$ cat config.mk
export PLATFORM = asap7
export DESIGN_NAME = pipe_reg_chain
export DESIGN_NICKNAME = d
export VERILOG_FILES = /design/src/rtl/pipe_reg_chain.sv
export SDC_FILE = /design/constraint.sdc
export NUM_CORES = 1
export LEC_CHECK = 0
export ABC_AREA = 1
export BUFFER_PORTS_ARGS = -buffer_cell BUFx2_ASAP7_75t_R
export CORE_ASPECT_RATIO = 0.7
export CORE_MARGIN = 1
export CORE_UTILIZATION = 52
export CORNER = BC
export DETAILED_ROUTE_END_ITERATION = 8
export PLACE_DENSITY = 0.86
export SYNTH_ARGS = -nofsm -noshare
export SYNTH_HDL_FRONTEND = slang
export SYNTH_SLANG_ARGS = --single-unit
$ cat constraint.sdc
# times in ps, capacitances in fF
create_clock -name clk -period 150 [get_ports clk]
set_input_delay 7.5 -clock clk [delete_from_list [all_inputs] [get_ports clk]]
set_output_delay 7.5 -clock clk [all_outputs]
set_load 0.5 [all_outputs]
$ cat src/rtl/pipe_reg_chain.sv
// pipe_reg_chain: parameterised register chain with a per-stage valid
// qualifier, clock enable, synchronous clear and asynchronous active-low
// reset. DEPTH=0 makes the block a pure combinational pass-through.
//
// Optional feature macro: PIPE_REG_CHAIN_OCCUPANCY_EN
//   When defined, an extra output 'occ' reports how many stages currently
//   hold a valid beat (popcount of the valid bits). When undefined there is
//   no occ port and no counter.
module pipe_reg_chain #(
  parameter int WIDTH = 18,
  parameter int DEPTH = 2,
  localparam int OCC_W = (DEPTH < 1) ? 1 : $clog2(DEPTH + 1)
) (
  input  logic             clk,
  input  logic             rst,
  input  logic             ce,
  input  logic             sclr,
  input  logic             in_valid,
  input  logic [WIDTH-1:0] in_data,
  output logic             out_valid,
  output logic [WIDTH-1:0] out_data
`ifdef PIPE_REG_CHAIN_OCCUPANCY_EN
  ,
  output logic [OCC_W-1:0] occ
`endif
);

  generate
    if (DEPTH == 0) begin : g_bypass
      // Zero-stage build: wires only, clock/reset/enable/clear are not used.
      assign out_data  = in_data;
      assign out_valid = in_valid;

      logic unused_ctrl;
      assign unused_ctrl = &{1'b0, clk, rst, ce, sclr};

`ifdef PIPE_REG_CHAIN_OCCUPANCY_EN
      assign occ = '0;
`endif
    end else begin : g_chain
      // Stage registers: d_reg[k] is the data held by stage k, v_reg[k] its
      // valid bit. Stage DEPTH-1 drives the outputs.
      logic [WIDTH-1:0] d_reg [DEPTH];
      logic [DEPTH-1:0] v_reg;

      // Source of each stage: stage 0 is fed from the input port, every
      // later stage from the stage in front of it.
      logic [WIDTH-1:0] d_src [DEPTH];
      logic [DEPTH-1:0] v_src;

      assign d_src[0] = in_data;
      assign v_src[0] = in_valid;

      for (genvar gi = 1; gi < DEPTH; gi++) begin : g_link
        assign d_src[gi] = d_reg[gi-1];
        assign v_src[gi] = v_reg[gi-1];
      end

      // Valid bits shift on every enabled edge, including bubbles, so that
      // latency is counted in enabled edges regardless of data content.
      always_ff @(posedge clk or negedge rst) begin
        if (!rst) begin
          v_reg <= '0;
        end else if (sclr) begin
          v_reg <= '0;
        end else if (ce) begin
          v_reg <= v_src;
        end
      end

      // Data registers load only when their source is valid; a bubble
      // leaves the previous beat in place so the output keeps the last
      // valid value while out_valid is low.
      for (genvar gi = 0; gi < DEPTH; gi++) begin : g_stage
        always_ff @(posedge clk or negedge rst) begin
          if (!rst) begin
            d_reg[gi] <= '0;
          end else if (sclr) begin
            d_reg[gi] <= '0;
          end else if (ce && v_src[gi]) begin
            d_reg[gi] <= d_src[gi];
          end
        end
      end

      assign out_data  = d_reg[DEPTH-1];
      assign out_valid = v_reg[DEPTH-1];

`ifdef PIPE_REG_CHAIN_OCCUPANCY_EN
      // Occupancy tracks entries minus exits; it moves exactly when the
      // valid bits move, so it always equals the popcount of v_reg.
      logic [OCC_W-1:0] occ_reg;
      logic [OCC_W-1:0] occ_next;

      // Next occupancy: one beat may enter and one may leave per edge.
      always_comb begin
        occ_next = occ_reg + OCC_W'(in_valid) - OCC_W'(v_reg[DEPTH-1]);
      end

      // Occupancy counter shares the enable/clear/reset of the chain.
      always_ff @(posedge clk or negedge rst) begin
        if (!rst) begin
          occ_reg <= '0;
        end else if (sclr) begin
          occ_reg <= '0;
        end else if (ce) begin
          occ_reg <= occ_next;
        end
      end

      assign occ = occ_reg;
`endif
    end
  endgenerate

endmodule
======== After elaboration in Yosys (flattened, before gate mapping) ========
Index checks and enable logic that the tools add are counted.
cells by class
  add/subtract/negate cells ............... 0
  $mul .................................... 0
  divide/modulo/power cells ............... 0
  $lt $le $gt $ge ......................... 0
  equality and inequality tests ........... 0
  shifts and indexed selects .............. 0
  multiplexer cells ....................... 6
  bitwise operators ....................... 0
  reduce and logical (&&, ||, !) cells .... 5
operators by type and width
  operator            number
  two-way mux 18 bit  4
  nonzero test 2 bit  3
  two-way mux 2 bit   2
  logical AND 1 bit   2
storage, ports and cells
  register bits after elaboration ......... 38
  bits in latches ......................... 0
  RAM bits ................................ 0
  ROM bits ................................ 0
  input port bits ......................... 23
  output and inout bits ................... 19
  word-level logic and storage cells ...... 14
  memories ................................ 0

======== Longest topological paths before layout ========
Gate-level depths: netlist of run 1.
  word-level depth ........................ 3
  depth in mapped cells ................... 6
  depth with buffers taken out ............ 4

======== Worst setup path before layout of run 1 ========
Ideal clock, no wire load.
  kind .................................... register -> register
  start ................................... register g_chain.v_reg[0]
  end ..................................... register g_chain.d_reg, in the netlist out_data[0]
  library setup time ...................... 14.8 ps
  data arrival time ....................... 138.5 ps
  data required time ...................... 135.2 ps
  path slack .............................. -3.3 ps
  stages on the path, launching flop included .. 6
  buffers on the path ..................... 1
  clock period less this slack ............ 153.3 ps
  cells stage by stage .................... DFFASRHQNx1 INVx1 AOI21x1 BUFx12f NAND2x2 NAND2x2
on the way
  longest elaborated chain between the ends .. 2
RTL lines
  item                                 line  RTL
  start, declared                      44    logic [DEPTH-1:0] v_reg;
  start signal, assigned               67    v_reg <= v_src;
  logical AND 1 bit                    80    end else if (ce && v_src[gi]) begin
  nonzero test 2 bit (no source line)  --
  end signal, assigned by index        81    d_reg[gi] <= d_src[gi];
  end, declared                        43    logic [WIDTH-1:0] d_reg [DEPTH];
No other way between the ends.
A chain may end at the register's enable or synchronous reset.

======== Final worst setup path of run 1 ========
  start ................................... register g_chain.v_reg[0]
  end ..................................... register g_chain.d_reg, in the netlist out_data[17]
The elaborated chain is that of the path after synthesis.

==> metrics, run 1 <==
top cell family by delay on the critical path flip-flops; Setup CP Type flip-flop to flip-flop; post-route antenna net violation count 0; complex-gate fraction of the synthesized area 6.92%; WL final 554 µm; startpoint types flip-flop; largest net degree at the start of global routing 39; Peak Freq 6.89 GHz; max_cap viols 0; Crit Path Max Fanout 18; Via-to-Cell Ratio 5.24; M3 wire len 284 µm; clock slew seen by the registers of the worst setup and hold paths 23 ps; share of cells above drive strength 1 37.4%; clock sinks 38; worst hold slack 0.683 ps; GRT Resource Usage Total 6.91%; Die ar. 110 µm²; # Post-CTS Setup Buffers 0; Synth Instances 282; vias 2236; mean post-synth cell area 0.131 µm²; area share of fa/ha/maj cells after synthesis 0%; total I/O pin count 42; cts repair resizes 0; Final WS setup 4.86 ps; VDD IR max 5510 µV; max incr delay on CP 51 ps; synth warn 1; Worst Clk Skew 2.44 ps; pins over their slew limit 0; P&R area growth vs syn 19.0%; Tcrit/Tclk final 96.8%; Non-Filler Instances 427; HP Class input pin to flip-flop; H-tree depth 2; Post-Place Cells 389; M4 routed WL 47 µm; most common cell after layout, fill and taps aside BUFx2; slowest CP cell DFFASRHQNx1; post-synthesis register bit count 38; row cnt 25; CTS tree built; Wirelength per Cell 1.30 µm; Worst setup EP type flip-flop; total grt overflow 0; sequential cell area fraction in the yosys report 38.9%; crit path DAT 170 ps; die width 12.1 µm; Worst-Margin Slew 127 ps; main combinational cell family by area after synthesis simple AND/OR/NAND/NOR gates; Most common cell on crit path NAND2x1; Slew HR 60.2%; Worst Path Required 174 ps; Final Power 721 µW; drt drc 0; Final Hold Fails 0; Starting Density 54.7%; GPL Wtd Cong 0.532; crit-path cells INVx2 > AOI21x1 > BUFx6f > NAND2x1 > NAND2x1; Core ar. 67.8 µm²; global-route wire length before repair 984 µm; post-synthesis xor/xnor area fraction 0%; Final Net Count 400; total CTS buffers 5; Setup violations, final 0; leakage power 22.4 nW; setup_tns 0 ps; most frequent cells in the layout BUFx2 (79), INVx1 (56), NAND2x2 (50); diode count 0; Clk Latency, worst-skew pair 37 ps; Die Span Y 9.06 µm; Initial DRC Count 40; Simple-Gate Fraction of Synth Area 39.3%; WP buf/inv 2; DP HPWL 397 µm; cell area after synthesis 37.1 µm²; status finished clean; TritonRoute pass-1 iters 4; # port buffers 41; fin crit period 145 ps; M2 wire length 193 µm; number of global-route vias before repair 2296; RSZ-0062 raised after global routing no; pre-CTS setup slack 12.7 ps; uppermost layer routed M5; Longest Clk Path Bufs 2; Pwr Density 16300 mW/mm²; library cells used by synthesis 14; CTS Root Cell BUFx2
## cell families after synthesis
logic type	count (synthesis)
DFF	38
other	1
AOI/OAI and AO/OA	22
buffers and inverters	88
and+or+nand+nor	133
## metal layers
metal	GRT usage (%)	vias to the layer above
M1	-	929
M2	13.9	1175
M3	14.8	100
M4	2.30	32
M5	2.55	0
M6	0	0
M7	0	-
## worst register-to-register path, stage delays in order, from the launching register on
cell,delay [ps]
DFFASRHQNx1,51
INVx2,12
AOI21x1,11
BUFx6f,26
NAND2x1,22
NAND2x1,11
## power by group
part           leakage, nW  switching, mW  internal (mW)
registers             4.06         0.0156          0.291
clock network        0.304          0.115         0.0621
logic                 18.1          0.147         0.0905
## cell usage after synthesis, drive strengths merged
| library cell | number | area [µm²] |
|---|---|---|
| AOI21 | 2 | 0.233 |
| BUF | 30 | 2.93 |
| AND2 | 1 | 0.0875 |
| OAI21 | 20 | 2.33 |
| INV | 58 | 2.57 |
| DFFASRHQN | 38 | 14.4 |
| NAND2 | 95 | 11.2 |
| TIEHI | 1 | 0.0437 |
| NOR2 | 37 | 3.24 |
## layout make-up
| class | instances | area, µm² |
|---|---|---|
| Sequential cell | 38 | 14.4 |
| Clock buffer | 7 | 0.510 |
| Fill cell | 334 | 23.7 |
| Tap cell | 50 | 1.46 |
| Multi-Input combinational cell | 155 | 17.1 |
| Tie cell | 38 | 1.66 |
| Inverter | 58 | 2.58 |
| Timing Repair Buffer | 81 | 6.39 |
## worst paths after layout
path                                                    from                            end  slack (ps)  cells past startpoint
worst max register to register  g_chain.v_reg[0]$_DFFE_PN0P_       out_data[17]$_DFFE_PN0P_           5                      5
max in group asynchronous                                rst   g_chain.v_reg[0]$_DFFE_PN0P_         121                      2
min in group asynchronous                                rst       out_data[11]$_DFFE_PN0P_           2                      2
worst max-delay path            g_chain.v_reg[0]$_DFFE_PN0P_       out_data[17]$_DFFE_PN0P_           5                      5
worst min register to register       out_data[9]$_DFFE_PN0P_        out_data[9]$_DFFE_PN0P_          48                      3
worst min-delay path                             in_data[17]  g_chain.d_reg[35]$_DFFE_PN0P_         0.7                      6
## what timing repair did
| item | in CTS | in global routing |
|---|---|---|
| setup endpoints to repair | 0 | 0 |
| hold buffers | 31 | 0 |
| hold endpoints to repair | 57 | 0 |
## per-stage QoR
stage	cell area (µm²)	utilization, %
floorplan	38.7	-
global placement	41.3	61.0
detailed placement	41.3	61.0
CTS	44.1	65.1
global route	44.1	65.1
finish	44.1	65.1
Power figures use the tool's default switching activity.
==> inputs of run 2 (changes only) <==
--- a/config.mk
+++ b/config.mk
@@ -12,6 +12,7 @@
 export CORE_UTILIZATION = 52
 export CORNER = BC
 export DETAILED_ROUTE_END_ITERATION = 8
+export MAX_ROUTING_LAYER = M5
 export PLACE_DENSITY = 0.86
 export SYNTH_ARGS = -nofsm -noshare
 export SYNTH_HDL_FRONTEND = slang
==> run 2 against run 1 <==
Against the previous run:
- highest routed layer unchanged
- core utilization rose by 1.3 points
- clock skew is 0.19 ps higher
- power rose by 12%
- count of clock-buffer cells in the layout grew 1
- the run now ends with hold timing unresolved
- wire length up 1.8%
- sequential share of layout area fell by 0.65 points
==> metrics, run 2 (synthesized netlist as in run 1, its figures left out) <==
Most common cell on crit path NAND2x1; number of global-route vias before repair 2371 (+3.3%); Worst Clk Skew 2.63 ps (+0.189 ps); failing checks hold timing; pins over their slew limit 0 (unchanged); startpoint types flip-flop; Via-to-Cell Ratio 5.28 (+0.74%); Pwr Density 18000 mW/mm² (+10%); Starting Density 54.7% (unchanged); GPL Wtd Cong 0.525 (-1.4%); status finished, violations left; Initial DRC Count 42 (+5.0%); leakage power 23.0 nW (+2.6%); Final Hold Fails 10 (+10); worst hold slack -7.56 ps (-8.25 ps); global-route wire length before repair 1010 µm (+2.4%); RSZ-0062 raised after global routing no; most common cell after layout, fill and taps aside BUFx2; Post-Place Cells 388 (-0.26%); Non-Filler Instances 436 (+2.1%); internal power 518 µW (+17%); Crit Path Max Fanout 18 (unchanged); Reg power frac 37.9% (-4.6 points); Die Span Y 9.06 µm (unchanged); Die ar. 110 µm² (unchanged); internal reg-to-reg setup slack 9 ps (+4 ps); Core ar. 67.8 µm² (unchanged); clock slew seen by the registers of the worst setup and hold paths 26 ps (+3 ps); setup_tns 0 ps (unchanged); Slew HR 56.4% (-3.8 points); total grt overflow 0 (unchanged); Longest Clk Path Bufs 2 (unchanged); CTS tree built; # Post-CTS Setup Buffers 0 (unchanged); R2R cell count 5 (unchanged); diode count 0 (unchanged); # port buffers 41 (unchanged); Worst-Margin Slew 140 ps (+12.1 ps); Final Net Count 408 (+2.0%); max_cap viols 0 (unchanged); crit-path cells INVx2 > AOI21x1 > BUFx6f > NAND2x1 > NAND2x1; row cnt 25 (unchanged); Worst R2R Start g_chain.v_reg[0]$_DFFE_PN0P_; VDD IR max 5810 µV (+5.4%); crit path DAT 168 ps (-2 ps); share of cells above drive strength 1 38.9% (+1.5 points); slowest CP cell DFFASRHQNx1; clock sinks 38 (unchanged); CTS Root Cell BUFx2; Clk Latency, worst-skew pair 38 ps (about the same); Wirelength per Cell 1.29 µm (-0.30%); total CTS buffers 5 (unchanged); post-route antenna net violation count 0 (unchanged); die width 12.1 µm (unchanged); GRT Resource Usage Total 9.27% (+2.4 points); Sw Share 35.9% (-2.6 points); Tcrit/Tclk final 94.0% (-2.7 points); Peak Freq 7.09 GHz (+2.9%); H-tree depth 2 (unchanged); Setup CP Type flip-flop to flip-flop; vias 2300 (+2.9%); cts repair resizes 0 (unchanged); Setup violations, final 0 (unchanged); Worst setup EP type flip-flop; total I/O pin count 42 (unchanged); drt drc 0 (unchanged); clock network fraction of design power 32.3% (+7.8 points); TritonRoute pass-1 iters 2 (-2); largest net degree at the start of global routing 39 (unchanged); fin crit period 141 ps (-4.11 ps); DP HPWL 393 µm (-1.0%); P&R area growth vs syn 21.4%; RR Endpoint out_data[17]$_DFFE_PN0P_; max incr delay on CP 51 ps (about the same); combinational share of power 29.8% (-3.2 points); HP Class input pin to asynchronous set/reset pin; WL final 564 µm (+1.8%); switching pwr 291 µW (+4.7%); Worst Path Required 177 ps (+2 ps); most frequent cells in the layout BUFx2 (86), INVx1 (56), NAND2x2 (50); Final Power 809 µW (+12%)
==> run 2: area by class of cell <==
class / instances / area (µm²)
Clock buffer: 8 / 0.889
Fill cell: 332 / 22.8
Inverter: 58 / 2.58
Multi-Input combinational cell: 155 / 17.1
Sequential cell: 38 / 14.4
Tap cell: 50 / 1.46
Tie cell: 38 / 1.66
Timing Repair Buffer: 89 / 6.90
==> run 2: timing repair <==
| action | CTS | global route |
|---|---|---|
| hold buffers | 40 | 0 |
| endpoints found under the hold margin | 58 | 0 |
| setup endpoints to repair | 0 | 0 |
==> run 2: worst max-delay path by stage <==
stage	startpoint	to	slack, ps	cells after the start
2_1_floorplan	g_chain.v_reg[0]$_DFFE_PN0P_	out_data[0]$_DFFE_PN0P_	-3	5
5_1_grt	g_chain.v_reg[0]$_DFFE_PN0P_	out_data[12]$_DFFE_PN0P_	5	5
4_1_cts	g_chain.v_reg[0]$_DFFE_PN0P_	out_data[17]$_DFFE_PN0P_	10	5
3_5_place_dp	g_chain.v_reg[0]$_DFFE_PN0P_	out_data[17]$_DFFE_PN0P_	14	5
3_3_place_gp	g_chain.v_reg[0]$_DFFE_PN0P_	out_data[11]$_DFFE_PN0P_	16	5
6_report	g_chain.v_reg[0]$_DFFE_PN0P_	out_data[17]$_DFFE_PN0P_	9	5
==> run 2: power by group through the flow <==
| stage | clock network [mW] | logic [mW] | registers (mW) |
|---|---|---|---|
| 2_1_floorplan | 0 | 0.191 | 0.313 |
| 3_3_place_gp | 0 | 0.217 | 0.314 |
| 3_5_place_dp | 0 | 0.219 | 0.315 |
| 4_1_cts | 0.265 | 0.242 | 0.306 |
| 5_1_grt | 0.273 | 0.254 | 0.308 |
| 6_report | 0.261 | 0.242 | 0.306 |
==> run 2: stage by stage <==
stage	worst slack [ps]	utilization, %	hold slack, ps	instance area [µm²]
after CTS	9.73	66.4	0.0938	45.0
final	8.97	66.4	-7.56	45.0
after global routing	5.15	66.4	0.886	45.0
after floorplan	-2.81	-	-9.40	38.7
after global placement	16.2	60.8	29.2	41.2
after detailed placement	13.5	60.8	29.4	41.2
==> run 2: worst max-delay path, delay by kind of cell, from the launching register on <==
kind                   cells  cell delay [ps]
flip-flops                 1               51
AO/OA/AOI/OAI              1               11
buffers and inverters      2               39
AND/OR/NAND/NOR            2               22
==> run 2: layer usage <==
layer	wire, µm	vias up	part of all wire, %	track usage [%]
M1	-	946	-	-
M2	202	1204	36	15.0
M3	278	116	49	14.5
M4	51	34	9.0	2.34
M5	30	0	5.3	3.07
M6	0	0	0	-
M7	0	-	0	-
